`src/rtl/updown_pkg.sv`:
```
// Shared types and defaults for the parametrised up/down counter.
package updown_pkg;

    typedef enum logic {
        MODE_WRAP = 1'b0,
        MODE_SAT  = 1'b1
    } mode_e;

    localparam int DEFAULT_WIDTH = 8;

endpackage

```
`src/rtl/updown_next_val.sv`:
```
// Combinational next-state for the up/down counter: load clamp, step,
// boundary detection and direction capture. No state is held here.
module updown_next_val
    import updown_pkg::*;
#(
    parameter int WIDTH = DEFAULT_WIDTH
) (
    input  logic [WIDTH-1:0] count_i,
    input  logic [WIDTH-1:0] max_val_i,
    input  logic [WIDTH-1:0] load_val_i,
    input  logic             load_i,
    input  logic             en_i,
    input  logic             up_i,
    input  logic             sat_mode_i,
    input  logic             dir_i,
    output logic [WIDTH-1:0] count_o,
    output logic             wrap_o,
    output logic             dir_o
);

    localparam logic [WIDTH-1:0] ZERO = {WIDTH{1'b0}};
    localparam logic [WIDTH-1:0] ONE  = {{(WIDTH-1){1'b0}}, 1'b1};

    mode_e mode_s;
    assign mode_s = mode_e'(sat_mode_i);

    // Select next count, boundary flag and direction by load > enable > hold.
    always_comb begin
        count_o = count_i;
        wrap_o  = 1'b0;
        dir_o   = dir_i;
        if (load_i) begin
            count_o = (load_val_i > max_val_i) ? max_val_i : load_val_i;
        end else if (en_i) begin
            dir_o = up_i;
            // A count stranded above a lowered bound is pulled back in regardless of mode.
            if (count_i > max_val_i) begin
                wrap_o  = 1'b1;
                count_o = up_i ? ZERO : max_val_i;
            end else if (up_i) begin
                if (count_i == max_val_i) begin
                    wrap_o = 1'b1;
                    case (mode_s)
                        MODE_WRAP: count_o = ZERO;
                        MODE_SAT:  count_o = count_i;
                        default:   count_o = count_i;
                    endcase
                end else begin
                    count_o = count_i + ONE;
                end
            end else begin
                if (count_i == ZERO) begin
                    wrap_o = 1'b1;
                    case (mode_s)
                        MODE_WRAP: count_o = max_val_i;
                        MODE_SAT:  count_o = count_i;
                        default:   count_o = count_i;
                    endcase
                end else begin
                    count_o = count_i - ONE;
                end
            end
        end else begin
            count_o = count_i;
        end
    end

endmodule

```
`src/rtl/updown_counter_ctrl.sv`:
```
// Parametrised up/down counter with programmable bound, wrap/saturate mode,
// synchronous load and terminal-count / boundary flags.
module updown_counter_ctrl
    import updown_pkg::*;
#(
    parameter int               WIDTH     = DEFAULT_WIDTH,
    parameter logic [WIDTH-1:0] RESET_VAL = {WIDTH{1'b0}}
) (
    input  logic             clk,
    input  logic             rst,
    input  logic             en,
    input  logic             up,
    input  logic             load,
    input  logic [WIDTH-1:0] load_val,
    input  logic [WIDTH-1:0] max_val,
    input  logic             sat_mode,
    output logic [WIDTH-1:0] count,
    output logic             tc,
    output logic             wrap_pulse,
    output logic             dir_q
);

    logic [WIDTH-1:0] count_q, count_d;
    logic             wrap_q, wrap_d;
    logic             last_dir_q, last_dir_d;

    updown_next_val #(
        .WIDTH(WIDTH)
    ) u_next (
        .count_i   (count_q),
        .max_val_i (max_val),
        .load_val_i(load_val),
        .load_i    (load),
        .en_i      (en),
        .up_i      (up),
        .sat_mode_i(sat_mode),
        .dir_i     (last_dir_q),
        .count_o   (count_d),
        .wrap_o    (wrap_d),
        .dir_o     (last_dir_d)
    );

    // State registers; reset acts asynchronously.
    always_ff @(posedge clk or posedge rst) begin
        if (rst) begin
            count_q    <= RESET_VAL;
            wrap_q     <= 1'b0;
            last_dir_q <= 1'b1;
        end else begin
            count_q    <= count_d;
            wrap_q     <= wrap_d;
            last_dir_q <= last_dir_d;
        end
    end

    assign count      = count_q;
    assign wrap_pulse = wrap_q;
    assign dir_q      = last_dir_q;
    // Terminal count tracks the live direction so it is valid straight out of reset.
    assign tc         = up ? (count_q == max_val) : (count_q == {WIDTH{1'b0}});

endmodule
```
`config.mk`:
```
export PLATFORM = asap7
export DESIGN_NAME = updown_counter_ctrl
export DESIGN_NICKNAME = d
export VERILOG_FILES = /design/src/rtl/updown_pkg.sv /design/src/rtl/updown_next_val.sv /design/src/rtl/updown_counter_ctrl.sv
export SDC_FILE = /design/constraint.sdc
export NUM_CORES = 1
export LEC_CHECK = 0
export BUFFER_PORTS_ARGS = -buffer_cell BUFx2_ASAP7_75t_R
export CAP_MARGIN = 20
export CORE_MARGIN = 1
export CORE_UTILIZATION = 27
export CORNER = BC
export CTS_CLUSTER_DIAMETER = 15
export DETAILED_ROUTE_END_ITERATION = 10
export PLACE_DENSITY = 0.44
export SLEW_MARGIN = 20
export SYNTH_ARGS = -nofsm -noshare
export SYNTH_HDL_FRONTEND = slang
export SYNTH_HIERARCHICAL = 1
export SYNTH_MINIMUM_KEEP_SIZE = 0
export SYNTH_SLANG_ARGS = --single-unit
```
`constraint.sdc`:
```
# times in ps, capacitances in fF
create_clock -name clk -period 600 [get_ports clk]
set_input_delay 120 -clock clk [delete_from_list [all_inputs] [get_ports clk]]
set_output_delay 120 -clock clk [all_outputs]
set_load 5 [all_outputs]
```
`asap7_excerpts/config.mk`:
```
# From asap7/config.mk (excerpt)
# The design's config.mk overrides what is set with ?=.
export DONT_USE_CELLS          = *x1p*_ASAP7* *xp*_ASAP7*
export DONT_USE_CELLS          += SDF* ICG*
export MIN_ROUTING_LAYER       ?= M2
export MIN_CLK_ROUTING_LAYER   ?= M4
export MAX_ROUTING_LAYER       ?= M7
```
`asap7_excerpts/tech.lef`:
```
# From asap7/lef/asap7_tech_1x_201209.lef (excerpt)
LAYER M1
  TYPE ROUTING ;
  DIRECTION VERTICAL ;
  PITCH 0.036 ;
  WIDTH 0.018 ;
END M1
LAYER M2
  TYPE ROUTING ;
  DIRECTION HORIZONTAL ;
  WIDTH 0.018 ;
  PITCH 0.045 0.036 ;
END M2
LAYER M3
  TYPE ROUTING ;
  DIRECTION VERTICAL ;
  PITCH 0.036 ;
  WIDTH 0.018 ;
END M3
LAYER M4
  TYPE ROUTING ;
  DIRECTION HORIZONTAL ;
  PITCH 0.048 ;
  WIDTH 0.024 ;
END M4
LAYER M5
  TYPE ROUTING ;
  DIRECTION VERTICAL ;
  PITCH 0.048 ;
  WIDTH 0.024 ;
END M5
LAYER M6
  TYPE ROUTING ;
  DIRECTION HORIZONTAL ;
  PITCH 0.064 ;
  WIDTH 0.032 ;
END M6
LAYER M7
  TYPE ROUTING ;
  DIRECTION VERTICAL ;
  PITCH 0.064 ;
  WIDTH 0.032 ;
  TYPE ROUTING ;
  DIRECTION VERTICAL ;
END M7
# From asap7/lef/asap7sc7p5t_28_R_1x_220121a.lef (excerpt)
SITE asap7sc7p5t
  CLASS CORE ;
  SIZE 0.054 BY 0.270 ;
END asap7sc7p5t
```
`asap7_excerpts/setRC.tcl`:
```
# From asap7/setRC.tcl (excerpt)
# Resistance in kohm and capacitance in fF, per um of wire. Final timing uses extracted values instead.
set_layer_rc -layer M2 -resistance 4.62311E-02 -capacitance 1.84542E-01
set_layer_rc -layer M3 -resistance 3.63251E-02 -capacitance 1.53955E-01
set_layer_rc -layer M4 -resistance 2.03083E-02 -capacitance 1.89434E-01
set_layer_rc -layer M5 -resistance 1.93005E-02 -capacitance 1.71593E-01
set_layer_rc -layer M6 -resistance 1.18619E-02 -capacitance 1.76146E-01
set_layer_rc -layer M7 -resistance 1.25311E-02 -capacitance 1.47030E-01
set_wire_rc -signal -resistance 3.23151E-02 -capacitance 1.73323E-01
set_wire_rc -clock -resistance 5.13971E-02 -capacitance 1.44549E-01
```
`asap7_excerpts/cells.lib`:
```
/* Excerpt of the cell library that the flow read, with its values unchanged. It holds, for a
   selection of cell families, the type with the most total area after synthesis (run 1). Some cells
   of the worst setup path after synthesis (run 1) are included. Some of that path's arcs have their
   delay table, with only the index points near the path's slews and loads. All files have the units
   and conditions of the first. Other cells, attributes and tables are omitted. */
/* asap7/lib/NLDM/asap7sc7p5t_AO_RVT_FF_nldm_211120.lib.gz */
library (asap7sc7p5t_AO_RVT_FF_nldm_211120) {
  delay_model : table_lookup;
  capacitive_load_unit (1,ff);
  leakage_power_unit : "1pW";
  time_unit : "1ps";
  voltage_unit : "1V";
  input_threshold_pct_fall : 50;
  input_threshold_pct_rise : 50;
  nom_temperature : 0;
  nom_voltage : 0.77;
  output_threshold_pct_fall : 50;
  output_threshold_pct_rise : 50;
  slew_lower_threshold_pct_fall : 10;
  slew_lower_threshold_pct_rise : 10;
  slew_upper_threshold_pct_fall : 90;
  slew_upper_threshold_pct_rise : 90;
  operating_conditions (PVT_0P77V_0C) {
    process : 1;
    temperature : 0;
    voltage : 0.77;
  }
  lu_table_template (delay_template_7x7_x1) {
    variable_1 : input_net_transition;
    variable_2 : total_output_net_capacitance;
  }
  cell (AO21x1_ASAP7_75t_R) {
    area : 0.08748;
    leakage_power () {
      value : 82.0151;
    }
    pin (Y) {
      direction : output;
      function : "(A1 * A2) + (B)";
      max_capacitance : 46.08;
    }
    pin (A1) {
      direction : input;
      capacitance : 0.620008;
      rise_capacitance : 0.620008;
      fall_capacitance : 0.611597;
    }
    pin (A2) {
      direction : input;
      capacitance : 0.634173;
      rise_capacitance : 0.634173;
      fall_capacitance : 0.634001;
    }
    pin (B) {
      direction : input;
      capacitance : 0.634463;
      rise_capacitance : 0.626818;
      fall_capacitance : 0.634463;
    }
  }
  cell (AO31x2_ASAP7_75t_R) {
    area : 0.23328;
    pin (Y) {
      direction : output;
      function : "(A1 * A2 * A3) + (B)";
      max_capacitance : 92.16;
      timing () {
        related_pin : "A2";
        timing_sense : positive_unate;
        timing_type : combinational;
        cell_rise (delay_template_7x7_x1) {
          index_1 ("10, 20");
          index_2 ("2.88, 5.76");
          values ( \
            "19.3087, 23.6916", \
            "21.2461, 25.6403" \
          );
        }
      }
    }
    pin (A1) {
      direction : input;
      capacitance : 1.23661;
      rise_capacitance : 1.22024;
      fall_capacitance : 1.23661;
    }
    pin (A2) {
      direction : input;
      capacitance : 1.15767;
      rise_capacitance : 1.15767;
      fall_capacitance : 1.15603;
    }
    pin (A3) {
      direction : input;
      capacitance : 1.1476;
      rise_capacitance : 1.1476;
      fall_capacitance : 1.14603;
    }
    pin (B) {
      direction : input;
      capacitance : 0.995971;
      rise_capacitance : 0.995971;
      fall_capacitance : 0.99529;
    }
  }
}
/* asap7/lib/NLDM/asap7sc7p5t_INVBUF_RVT_FF_nldm_220122.lib.gz */
library (asap7sc7p5t_INVBUF_RVT_FF_nldm_211120) {
  cell (INVx1_ASAP7_75t_R) {
    area : 0.04374;
    leakage_power () {
      value : 32.6162;
    }
    pin (Y) {
      direction : output;
      function : "!A";
      max_capacitance : 46.08;
    }
    pin (A) {
      direction : input;
      capacitance : 0.683716;
      rise_capacitance : 0.683678;
      fall_capacitance : 0.683716;
    }
  }
}
/* asap7/lib/NLDM/asap7sc7p5t_OA_RVT_FF_nldm_211120.lib.gz */
library (asap7sc7p5t_OA_RVT_FF_nldm_211120) {
  cell (OA21x2_ASAP7_75t_R) {
    area : 0.10206;
    leakage_power () {
      value : 118.393;
    }
    pin (Y) {
      direction : output;
      function : "(A1 * B) + (A2 * B)";
      max_capacitance : 92.16;
    }
    pin (A1) {
      direction : input;
      capacitance : 0.618357;
      rise_capacitance : 0.61012;
      fall_capacitance : 0.618357;
    }
    pin (A2) {
      direction : input;
      capacitance : 0.64849;
      rise_capacitance : 0.64849;
      fall_capacitance : 0.648421;
    }
    pin (B) {
      direction : input;
      capacitance : 0.636321;
      rise_capacitance : 0.636321;
      fall_capacitance : 0.629252;
    }
  }
}
/* asap7/lib/NLDM/asap7sc7p5t_SIMPLE_RVT_FF_nldm_211120.lib.gz */
library (asap7sc7p5t_SIMPLE_RVT_FF_nldm_250407) {
  lu_table_template (delay_template_7x7) {
    variable_1 : input_net_transition;
    variable_2 : total_output_net_capacitance;
  }
  cell (AND4x1_ASAP7_75t_R) {
    area : 0.10206;
    pin (Y) {
      direction : output;
      function : "(A * B * C * D)";
      max_capacitance : 46.08;
      timing () {
        related_pin : "D";
        timing_sense : positive_unate;
        timing_type : combinational;
        cell_rise (delay_template_7x7) {
          index_1 ("5, 10");
          index_2 ("0.72, 1.44, 2.88");
          values ( \
            "21.5407, 24.4278, 29.2699", \
            "22.1376, 25.022, 29.858" \
          );
        }
      }
    }
    pin (A) {
      direction : input;
      capacitance : 0.65759;
      rise_capacitance : 0.656388;
      fall_capacitance : 0.65759;
    }
    pin (B) {
      direction : input;
      capacitance : 0.613859;
      rise_capacitance : 0.613859;
      fall_capacitance : 0.603316;
    }
    pin (C) {
      direction : input;
      capacitance : 0.612111;
      rise_capacitance : 0.612111;
      fall_capacitance : 0.600632;
    }
    pin (D) {
      direction : input;
      capacitance : 0.630056;
      rise_capacitance : 0.630056;
      fall_capacitance : 0.617848;
    }
  }
  cell (XNOR2x2_ASAP7_75t_R) {
    area : 0.16038;
    cell_leakage_power : 154.365;
    leakage_power () {
      value : 154.365;
    }
    pin (Y) {
      direction : output;
      function : "(A * B) + (!A * !B)";
      max_capacitance : 92.16;
    }
    pin (A) {
      direction : input;
      capacitance : 1.08224;
      rise_capacitance : 1.07583;
      fall_capacitance : 1.08224;
    }
    pin (B) {
      direction : input;
      capacitance : 1.01434;
      rise_capacitance : 1.01434;
      fall_capacitance : 0.918217;
    }
  }
  cell (XOR2x2_ASAP7_75t_R) {
    area : 0.16038;
    pin (Y) {
      direction : output;
      function : "(A * !B) + (!A * B)";
      max_capacitance : 92.16;
      timing () {
        related_pin : "B";
        timing_sense : non_unate;
        timing_type : combinational;
        cell_rise (delay_template_7x7) {
          index_1 ("5, 10");
          index_2 ("1.44, 2.88, 5.76");
          values ( \
            "23.7563, 26.3745, 30.8549", \
            "25.3921, 28.0178, 32.4869" \
          );
        }
      }
    }
    pin (A) {
      direction : input;
      capacitance : 0.995826;
      rise_capacitance : 0.918719;
      fall_capacitance : 0.995826;
    }
    pin (B) {
      direction : input;
      capacitance : 1.08174;
      rise_capacitance : 1.08174;
      fall_capacitance : 1.0752;
    }
  }
}
/* asap7/lib/NLDM/asap7sc7p5t_SEQ_RVT_FF_nldm_220123.lib */
library (asap7sc7p5t_SEQ_RVT_FF_nldm_220123) {
  cell (DFFASRHQNx1_ASAP7_75t_R) {
    area : 0.37908;
    leakage_power () {
      value : 190.671;
    }
    pin (QN) {
      direction : output;
      function : "IQN";
      max_capacitance : 46.08;
    }
    pin (CLK) {
      direction : input;
      capacitance : 0.503152;
      rise_capacitance : 0.503152;
      fall_capacitance : 0.502958;
    }
    pin (D) {
      direction : input;
      capacitance : 0.623429;
      rise_capacitance : 0.623429;
      fall_capacitance : 0.620511;
    }
    pin (RESETN) {
      direction : input;
      capacitance : 0.802909;
      rise_capacitance : 0.802909;
      fall_capacitance : 0.800303;
    }
    pin (SETN) {
      direction : input;
      capacitance : 1.16446;
      rise_capacitance : 1.16211;
      fall_capacitance : 1.16446;
    }
    ff (IQN,IQNN) {
      clear : "!SETN";
      clocked_on : "CLK";
      next_state : "!D";
      preset : "!RESETN";
    }
  }
}
```
Word-level counts from Yosys, hierarchy flattened
Index checks and enable logic that the tools add are counted.
{ "word_totals": {"output_inout_bits": 11, "wordCells": 32, "inputBits": 22, "regBits": 10} }
{ "classes": {"n_eq_ne": 3, "n_bitwise": 1, "n_lt_le_gt_ge": 2, "n_reduce_logical": 4, "addsub": 2, "n_mux": 17} }
{ "ops": {"columns": ["op", "count"], "rows": [
  ["$mux 8", 10],
  ["$gt 8x8->1", 2],
  ["$ne 5x4->1 const B", 2],
  ["$add 8x1->8 const B", 1],
  ["$eq 8x8->1", 1],
  ["$logic_not 8->1", 1],
  ["$sub 8x1->8 const B", 1],
  ["$mux 1", 7],
  ["$reduce_and 3->1", 1],
  ["$reduce_and 2->1", 1],
  ["$reduce_bool 2->1", 1],
  ["$not 1->1", 1]
]} }

Longest topological paths before layout
Gate-level depths: netlist (run 1).
{ "depth": {"word_depth": 6, "depth_mapped": 10, "mapped_depth_nobuf": 8} }

Modules after synthesis
Netlist (run 1), hierarchy kept.
{ "modules_own_cells": {"columns": ["module", "seq_area_each_um2", "area_each_um2", "instances", "cells_each"], "rows": [
  ["updown_next_val", 0.000, 22.366, 1, 211],
  ["updown_counter_ctrl", 3.791, 6.444, 1, 38]
]} }

Worst setup path before layout (run 1)
Ideal clock, no wire load.
{ "synth_timing": {"path_type": "input-to-output", "from": "in max_val[0]", "to": "out tc", "required_ps": 480.0, "stages": 3, "setup_slack_ps": 292.7, "n_path_buf": 0, "t_arrival_ps": 187.3, "cell_sequence": "XOR2x2 > AND4x1 > AO31x2"} }
{ "synth_via": {"elab_chain_cells": 2} }
{ "synth_rtl": {"columns": ["item", "line", "text"], "rows": [
  ["start, declared", "updown_counter_ctrl.sv:15", "input logic [WIDTH-1:0] max_val,"],
  ["$eq 8x8->1", "updown_counter_ctrl.sv:60", "assign tc = up ? (count_q == max_val) : (count_q == {WIDTH{1'b0}});"],
  ["$mux 1", "updown_counter_ctrl.sv:60", null],
  ["end, declared", "updown_counter_ctrl.sv:18", "output logic tc,"]
]} }
No other way between the ends.

Worst setup path after layout (run 1)
{ "layout_timing": {"from": "in max_val[2]", "to": "out tc"} }
The elaborated chain is that of the path after synthesis.

Use of the excerpt's cells after synthesis (run 1)
{ "synth_cells_by_type": {"columns": ["cell", "count", "total_area_um2"], "rows": [
  ["DFFASRHQNx1", 10, 3.791],
  ["XNOR2x2", 14, 2.245],
  ["OA21x2", 16, 1.633],
  ["AO21x1", 17, 1.487],
  ["INVx1", 34, 1.487],
  ["XOR2x2", 8, 1.283],
  ["AND4x1", 12, 1.225],
  ["AO31x2", 1, 0.233],
  ["types not in the excerpt (34)", 137, 15.426],
  ["all cells", 249, 28.810]
]} }

Worst setup path after synthesis (run 1), arc by arc
Ideal clock, no wire load.
{ "synth_launch": {"path_type": "input-to-output", "input_arrival_ps": 120.0} }
{ "synth_path_arcs": {"columns": ["cell", "arc", "edge_in_out", "input_slew_ps", "fanout", "output_load_fF", "cell_delay_ps"], "rows": [
  ["XOR2x2", "B to Y", "fall to rise", 0.0, 1, 0.63, 20.7],
  ["AND4x1", "D to Y", "rise to rise", 6.8, 1, 1.16, 23.5],
  ["AO31x2", "A2 to Y", "rise to rise", 13.0, 1, 5.00, 23.1]
]} }
{ "synth_path_end": {"t_arrival_ps": 187.3, "required_ps": 480.0, "setup_slack_ps": 292.7} }

==> impl_metrics.py, run 1 <==
metrics = {
    "power_and_ir_drop": {
        "p_per_area_mw_per_mm2": 6000,
        "leakagePower_uw": 0.0186,
        "pwr-share-clk": 0.119,
        "p_sw_frac": 0.451,
        "power.total_uw": 193,
        "switchingPower_uw": 87.1,
        "pwr-share-comb": 0.717,
        "ir_worst_vdd_uv": 1370,
        "power_frac_seq": 0.165,
        "internal-power_uw": 106,
    },
    "sta": {
        "slew_headroom": 0.658,
        "max_freq_mhz": 2860,
        "slew_violations": 0,
        "fin_crit_ps": 350,
        "fin_crit_sh": 0.583,
        "tightestPinTransition_ps": 109,
        "fin_skew_ps": 1.90,
        "setup_tns_ps": 0,
        "final_hold_viol_count": 0,
        "setup_viol": 0,
        "rsz0062_at_grt": "no",
    },
    "clock_tree": {
        "cts_buffers": 3,
        "postCtsSetupBuffers": 0,
        "cts-root-buf": "BUFx2",
        "cts_resized": 0,
        "htree_num_levels": 1,
        "ctsHoldBuffers": 0,
        "clock-sinks": 10,
        "clockBufferDepth": 2,
        "insertion_delay_ps": 29,
        "clk_transition_reported_paths_ps": 15,
        "cts_tree": "built",
    },
    "grt": {
        "grt_max_degree": 23,
        "grt-ovfl-total": 0,
        "grt_usage": 0.0615,
        "grt_pass1_wl_um": 1190,
        "grt_pass1_vias": 2211,
    },
    "job": {
        "drv_cap": 0,
    },
    "critical_path": {
        "timing.rr.end": "count[4]",
        "reg2reg_from": "count[2]",
        "cpPeakStageDelay_ps": 29,
        "worstPathArrival_ps": 230,
        "required_ps": 480,
        "r2r_cells": 8,
        "path_buf_inv": 2,
        "critPathLaunchType": "primary input",
        "cp_common_cell": "BUFx2",
        "cp_max_fo": 6,
        "critPathTopFamily": "buffers and inverters",
        "crit_type": "in -> out",
        "cp_cell_sequence": "BUFx2 -> XOR2x2 -> AND4x1 -> AO31x2 -> BUFx2",
        "reg2reg_slack_ps": 325,
        "cp-end-kind": "output port",
        "slowest_stage": "XOR2x2",
    },
    "synthesis": {
        "synth-simple-area-share": 0.287,
        "netlist_instances": 249,
        "async_reset_ff_frac": 1.00,
        "synth-seq-area-share": 0.132,
        "synth_flop_cell": "DFFASRHQNx1",
        "synth_comb_area_leader": "compound AO/OA/AOI/OAI gates",
        "ys_seq_elements": 10,
        "yosysWarningCount": 33,
        "synth_area_um2": 28.8,
        "yosysTopAreaCell": "DFFASRHQNx1",
        "syn_avg_cell_area_um2": 0.116,
        "synth_xor_area_frac": 0.141,
        "synth_compound_area_frac": 0.308,
        "synth_fa_ha_area_frac": 0.0137,
        "yosys.area.top_type_share": 0.132,
        "netlist_top_cells_area": "DFFASRHQNx1 (13%), XNOR2x2 (7.8%), OA21x2 (5.7%), AO21x1 (5.2%), INVx1 (5.2%)",
        "yosysUniqueCellTypes": 42,
    },
    "die": {
        "die_area_um2": 152,
        "rows": 37,
        "io_pins": 33,
        "fp.dieH_um": 12.3,
        "die_x_um": 12.3,
        "core-area_um2": 102,
        "start_util": 0.281,
    },
    "run_status": {
        "status": "completed",
    },
    "worst_hold_path": {
        "worstHoldEndpoint": "dir_q",
        "holdPathStages": 2,
        "hp-class": "reg -> reg",
        "hold_start": "dir_q",
    },
    "detailed_routing": {
        "detail_route.vias_per_cell": 6.77,
        "finalWirelength_um": 772,
        "ant_nets": 0,
        "wire_per_inst_um": 2.20,
        "firstDrtPassIters": 3,
        "drc": 0,
        "first_iter_violations": 80,
        "vias": 2378,
    },
    "placement": {
        "detailed_place_hpwl_um": 626,
        "placed_area_um2": 31.8,
        "place.gp.congestion": 0.545,
        "io_buffers": 32,
        "dpl.cell_count": 347,
    },
    "final_layout": {
        "stdcell_area_um2": 32.2,
        "area_growth_syn_to_layout_pct": 11.7,
        "drive_above_1_share": 0.408,
        "final_cells": 351,
        "antenna_cells": 0,
        "final_nets": 300,
        "fill_cells": 550,
    },
}
per-stage QoR:
stage / setup WS [ps] / utilization / hold slack, ps
global route: 245 / 0.314 / 50.9
detailed placement: 249 / 0.310 / 48.6
global placement: 250 / 0.310 / 48.4
floorplan: 293 / - / 62.9
CTS: 249 / 0.314 / 48.9
finish: 250 / 0.314 / 48.4
worst max-delay path by stage:
stage	start	endpoint	slack, ps	depth (start not counted)
after floorplan	max_val[0]	tc	293	3
after global placement	max_val[2]	tc	250	5
after detailed placement	max_val[2]	tc	249	5
after CTS	max_val[2]	tc	249	5
after global routing	max_val[2]	tc	245	5
final	max_val[2]	tc	250	5
layer usage:
layer  part of all wire  wire (um)  global-route usage
M2                 0.43        333               0.147
M3                 0.51        392               0.132
M4                0.039         30             0.00555
M5                0.021         16              0.0118
M6                    0          0                   0
M7                    0          0                   0
synthesized netlist by cell type, types with 2 or more instances:
master and n:
AND4x2 2, OA21x2 16, AO221x1 4, AND2x2 14, XNOR2x2 14, BUFx2 8, AO32x1 4, NAND2x2 2
AOI22x1 5, OR4x1 5, INVx1 34, NAND2x1 10, BUFx4f 2, AOI211x1 2, MAJx2 3, AOI21x1 4
BUFx6f 5, AND3x1 15, OR3x1 10, AOI221x1 4, AND4x1 12, AO22x1 3, NOR2x1 7, OA211x2 6
AO21x1 17, XNOR2x1 3, DFFASRHQNx1 10, XOR2x2 8, OR2x2 4, OAI21x1 4
power by group through the flow:
stage                     Combinational [uW]  Sequential (uW)  Clock (uW)
after floorplan                          125             31.5           0
after global placement                   139             32.6           0
after detailed placement                 139             32.6           0
after CTS                                139             32.0        23.2
after global routing                     145             32.3        24.2
final                                    139             31.9        22.9
cell usage in the layout, fill, tap and decap left out, drive strengths merged, types with 11 or more instances in the layout:
cell type / netlist / layout
INV: 34 / 34
XNOR2: 17 / 17
AND3: 16 / 16
OR3: 11 / 11
BUF: 17 / 36
AO21: 17 / 17
AND4: 14 / 14
OA21: 16 / 16
AND2: 14 / 14
NAND2: 12 / 12
cell families after synthesis:
group,Yosys count
flops,10
fa+ha+maj,3
xor+xnor,25
other cells,1
buf+inv,51
simple gates,86
compound gates,73
worst register-to-register path, stage by stage, from the launching register on:
cell and delay, ps:
DFFASRHQNx1 51, INVx1 42, XNOR2x2 36, AND2x2 15, AO32x1 22, AO221x2 33
NAND2x2 21, AND4x1 25, AO221x1 16
state kept, by name, summed over array words and instances (netlist names):
signal      count
count           8
wrap_pulse      1
dir_q           1
final cells by class:
type | instances | area (um2) | area share
timing repair buffer | 32 | 2.33 | 0.0725
tap | 74 | 2.16 | 0.0670
inverter | 34 | 1.49 | 0.0462
multi-input combinational | 187 | 21.6 | 0.671
sequential | 10 | 3.79 | 0.118
tie | 10 | 0.437 | 0.0136
clock buffer | 4 | 0.394 | 0.0122
(Power assumes the default switching activity.)
==> run 2: changes to the inputs <==
Settings changed: ABC_AREA from default to 1, PLACE_DENSITY 0.44 to 0.43.
Clock period 600 ps to 360 ps, I/O delays scaled along.
==> impl_metrics.py, run 2 <==
metrics = {
    "sta": {
        "slew_violations": 0,
        "rsz0062_at_grt": "no",
        "slew_headroom": 0.695,
        "final_hold_viol_count": 0,
        "tightestPinTransition_ps": 97.7,
        "fin_crit_sh": 0.849,
        "setup_tns_ps": 0,
        "fin_skew_ps": 1.04,
        "fin_crit_ps": 305,
        "setup_viol": 0,
        "max_freq_mhz": 3270,
    },
    "critical_path": {
        "reg2reg_from": "count[1]",
        "reg2reg_slack_ps": 55,
        "r2r_cells": 11,
        "critPathLaunchType": "register",
        "cp-end-kind": "register",
        "required_ps": 383,
        "cp_max_fo": 9,
        "crit_type": "reg -> reg",
        "timing.rr.end": "count[0]",
        "worstPathArrival_ps": 329,
    },
    "synthesis": {
        "synth_comb_area_leader": "simple AND/OR/NAND/NOR gates",
        "synth-seq-area-share": 0.106,
        "synth_xor_area_frac": 0.0802,
        "synth_area_um2": 35.6,
        "syn_avg_cell_area_um2": 0.112,
        "synth_compound_area_frac": 0.305,
        "yosysMostFrequentCell": "NAND2x1",
        "synth_fa_ha_area_frac": 0.0221,
        "ys_seq_elements": 10,
        "netlist_instances": 317,
        "async_reset_ff_frac": 1.00,
        "yosysWarningCount": 33,
        "netlist_top_cells_area": "OAI21x1 (13%), NAND2x1 (12%), DFFASRHQNx1 (11%), AOI21x1 (9.8%), NOR2x1 (6.6%)",
        "yosysTopAreaCell": "OAI21x1",
        "synth_common_cells": "NAND2x1 (48), OAI21x1 (41), INVx1 (37), AOI21x1 (30), NOR2x1 (27)",
        "synth_flop_cell": "DFFASRHQNx1",
        "yosys.area.top_type_share": 0.134,
        "yosysUniqueCellTypes": 36,
        "synth-simple-area-share": 0.350,
    },
    "placement": {
        "place.gp.congestion": 0.540,
        "io_buffers": 32,
        "detailed_place_hpwl_um": 699,
    },
    "clock_tree": {
        "clk_transition_reported_paths_ps": 12,
        "clockBufferDepth": 2,
        "insertion_delay_ps": 36,
        "postCtsSetupBuffers": 0,
        "clock-sinks": 10,
        "cts-root-buf": "BUFx4",
        "ctsHoldBuffers": 0,
        "cts_buffers": 3,
        "cts_resized": 0,
        "htree_num_levels": 1,
        "cts_tree": "built",
    },
    "job": {
        "drv_cap": 0,
    },
    "detailed_routing": {
        "finalWirelength_um": 854,
        "wire_per_inst_um": 1.99,
        "firstDrtPassIters": 3,
        "ant_nets": 0,
        "detail_route.vias_per_cell": 6.14,
        "vias": 2634,
        "first_iter_violations": 42,
        "drc": 0,
    },
    "power_and_ir_drop": {
        "p_per_area_mw_per_mm2": 8750,
        "power.total_uw": 340,
        "ir_worst_vdd_uv": 1800,
        "leakagePower_uw": 0.0215,
    },
    "grt": {
        "grt_max_degree": 13,
        "grt_usage": 0.0585,
        "grt_pass1_vias": 2554,
        "grt_pass1_wl_um": 1330,
        "grt-ovfl-total": 0,
    },
    "final_layout": {
        "antenna_cells": 0,
        "drive_above_1_share": 0.267,
        "post-route-util": 0.299,
        "area_growth_syn_to_layout_pct": 9.13,
        "layout_common_cells": "NAND2x1 (48), OAI21x1 (41), INVx1 (37)",
        "largest_reg_flops": 8,
        "final_nets": 368,
        "final_common_cell": "NAND2x1",
        "fill_cells": 666,
    },
    "die": {
        "die_x_um": 13.5,
        "io_pins": 33,
        "rows": 42,
        "die_area_um2": 182,
        "core-area_um2": 130,
        "fp.dieH_um": 13.5,
        "start_util": 0.274,
    },
    "run_status": {
        "status": "completed",
    },
    "worst_hold_path": {
        "hp-class": "in -> async",
    },
}
[run 2: how the worst max path moves through the flow]
stage / start / to / slack (ps)
floorplan: count[1] / count[1] / 84
global placement: max_val[1] / count[1] / 60
detailed placement: max_val[1] / count[1] / 58
CTS: count[1] / count[0] / 57
global route: count[1] / count[1] / 42
finish: count[1] / count[0] / 55
[run 2: layout make-up]
class	count	area [um2]	share of cell area
clock buffers	4	0.481	0.0124
inverters	46	2.25	0.0578
multi-input cells	241	27.0	0.694
flip-flops and latches	10	3.79	0.0975
well taps	84	2.45	0.0630
tie cells	10	0.437	0.0113
repair buffers	34	2.51	0.0645
[run 2: metrics by stage]
stage | hold slack, ps | setup WS (ps) | std cells | instance area (um2)
after floorplan | 62.9 | 84.4 | 326 | 36.0
after global routing | 48.8 | 42.2 | 429 | 38.9
after detailed placement | 49.7 | 58.1 | 425 | 38.4
final | 49.2 | 54.5 | 429 | 38.9
after CTS | 49.0 | 56.9 | 429 | 38.9
after global placement | 50.1 | 59.9 | 425 | 38.4
[run 2: report_power, final]
| group | switching [uW] | total [uW] | internal (uW) | leakage (uW) |
|---|---|---|---|---|
| Combinational | 154 | 241 | 87.2 | 0.0199 |
| Clock | 15.9 | 48.1 | 32.2 | 0.000381 |
| Sequential | 9.07 | 51.0 | 42.0 | 0.00116 |
| Total | 179 | 340 | 161 | 0.0215 |
[run 2: logic make-up (layout without fill, tap and decap cells)]
group                    after synthesis  in the layout
XOR/XNOR                              17             17
AND/OR/NAND/NOR                      121            121
adder cells (fa/ha/maj)                6              6
buffers and inverters                 65             84
other                                  1             10
AO/OA/AOI/OAI                         97             97
flip-flops                            10             10
[run 2: per-layer routing]
metal / up-vias / global-route usage / wire length, um
M4: 15 / 0.0150 / 51
M6: 0 / 0 / 0
M2: 1476 / 0.151 / 398
M5: 0 / 0.00693 / 14
M3: 96 / 0.111 / 389
M7: - / 0 / 0
M1: 1047 / - / -
[run 2: worst max-delay path, cell delays in order, from the launching register on]
cell,delay [ps]
DFFASRHQNx1,56
INVx1,49
NOR2x2,24
NAND3x1,23
NOR2x1,27
NAND3x1,40
NAND2x1,12
NAND2x1,17
INVx1,10
NAND2x1,10
AOI21x1,9
OAI21x1,9
==> run 3: changes to the inputs <==
Clock period 360 ps to 290 ps, I/O delays scaled along.
==> impl_metrics.py, run 3 (synthesized netlist as in run 2, its figures left out) <==
metrics = {
    "die": {
        "die_x_um": 13.5,
        "fp.dieH_um": 13.5,
        "die_area_um2": 182,
        "rows": 42,
        "start_util": 0.274,
        "core-area_um2": 130,
        "io_pins": 33,
    },
    "power_and_ir_drop": {
        "ir_worst_vdd_uv": 1870,
        "p_per_area_mw_per_mm2": 10500,
        "power.total_uw": 418,
        "leakagePower_uw": 0.0223,
    },
    "final_layout": {
        "area_growth_syn_to_layout_pct": 11.8,
        "fill_cells": 679,
        "largest_reg_flops": 8,
        "final_nets": 381,
        "antenna_cells": 0,
        "layout_common_cells": "NAND2x1 (48), OAI21x1 (41), INVx1 (37)",
        "stdcell_area_um2": 39.8,
        "final_common_cell": "NAND2x1",
        "drive_above_1_share": 0.291,
    },
    "clock_tree": {
        "htree_num_levels": 1,
        "clk_transition_reported_paths_ps": 11,
        "ctsHoldBuffers": 0,
        "clockBufferDepth": 2,
        "postCtsSetupBuffers": 0,
        "cts-root-buf": "BUFx4",
        "cts_buffers": 3,
        "insertion_delay_ps": 35,
        "clock-sinks": 10,
        "cts_resized": 0,
        "cts_tree": "built",
    },
    "sta": {
        "final_hold_viol_count": 0,
        "tightestPinTransition_ps": 70.8,
        "rsz0062_at_grt": "no",
        "setup_tns_ps": 0,
        "fin_crit_sh": 0.876,
        "slew_headroom": 0.779,
        "fin_ws_ps": 36.0,
        "fin_crit_ps": 254,
        "max_freq_mhz": 3940,
        "fin_skew_ps": 1.08,
        "slew_violations": 0,
        "setup_viol": 0,
    },
    "placement": {
        "post-place-ws_ps": 25.9,
        "detailed_place_hpwl_um": 727,
        "placed_area_um2": 39.5,
        "place.gp.congestion": 0.563,
        "io_buffers": 32,
    },
    "grt": {
        "grt_pass1_vias": 2659,
        "grt-ovfl-total": 0,
        "grt_usage": 0.0596,
        "grt_max_degree": 13,
        "grt_pass1_wl_um": 1370,
    },
    "critical_path": {
        "cp_max_fo": 12,
        "worstPathArrival_ps": 277,
        "required_ps": 313,
        "crit_type": "reg -> reg",
        "cp-end-kind": "register",
        "critPathLaunchType": "register",
    },
    "detailed_routing": {
        "detail_route.vias_per_cell": 6.06,
        "ant_nets": 0,
        "first_iter_violations": 9,
        "wire_per_inst_um": 1.94,
        "drc": 0,
        "firstDrtPassIters": 3,
        "vias": 2674,
        "finalWirelength_um": 854,
    },
    "run_status": {
        "status": "completed",
    },
    "worst_hold_path": {
        "hp-class": "in -> async",
    },
    "job": {
        "drv_cap": 0,
    },
}
==> run 3: path summary, 6_finish.rpt <==
| check | startpoint | end | slack, ps | depth (start not counted) |
|---|---|---|---|---|
| hold / removal | rst | count[7] | 36 | 2 |
| max in group asynchronous | rst | dir_q | 222 | 2 |
| min in group clk | load | count[6] | 41 | 2 |
| setup / recovery | count[0] | count[2] | 36 | 11 |
| hold reg to reg | dir_q | dir_q | 50 | 2 |
| setup reg to reg | count[0] | count[2] | 36 | 11 |
==> run 3: worst max-delay path, stage by stage, from the launching register on <==
cell and delay (ps):
DFFASRHQNx1 54, INVx1 37, NAND2x1 16, NAND2x1 17
NOR2x2 11, NAND2x2 13, NOR2x2 10, AOI21x1 23
INVx4 20, OAI21x1 14, AOI21x1 10, OAI21x1 10
==> run 3: through the flow <==
stage,cells,utilization,hold WS (ps)
after global routing,441,0.307,37.6
after floorplan,326,-,56.5
final,441,0.307,36.2
after global placement,438,0.304,50.2
after CTS,441,0.307,37.1
after detailed placement,438,0.304,51.4
==> run 3: cell type report <==
type                       instances  area [um2]  area share
multi-input combinational        241        27.0       0.677
clock buffer                       3       0.306     0.00769
tie                               10       0.437      0.0110
tap                               84        2.45      0.0615
sequential                        10        3.79      0.0952
inverter                          46        2.25      0.0564
timing repair buffer              47        3.65      0.0915
==> run 3: metal layers <==
metal / part of all wire / wire (um) / track usage / vias up
M7: 0 / 0 / 0 / -
M4: 0.066 / 56 / 0.0146 / 15
M1: - / - / - / 1070
M5: 0.016 / 14 / 0.00693 / 0
M3: 0.47 / 404 / 0.118 / 105
M6: 0 / 0 / 0 / 0
M2: 0.44 / 378 / 0.149 / 1484
==> run 3: where the power goes <==
group          leakage (uW)  internal (uW)  switching, uW  total, uW
sequential          0.00116           52.1           10.2       62.3
clock              0.000228           24.7           18.6       43.3
combinational        0.0209            118            195        313
total                0.0223            195            224        418
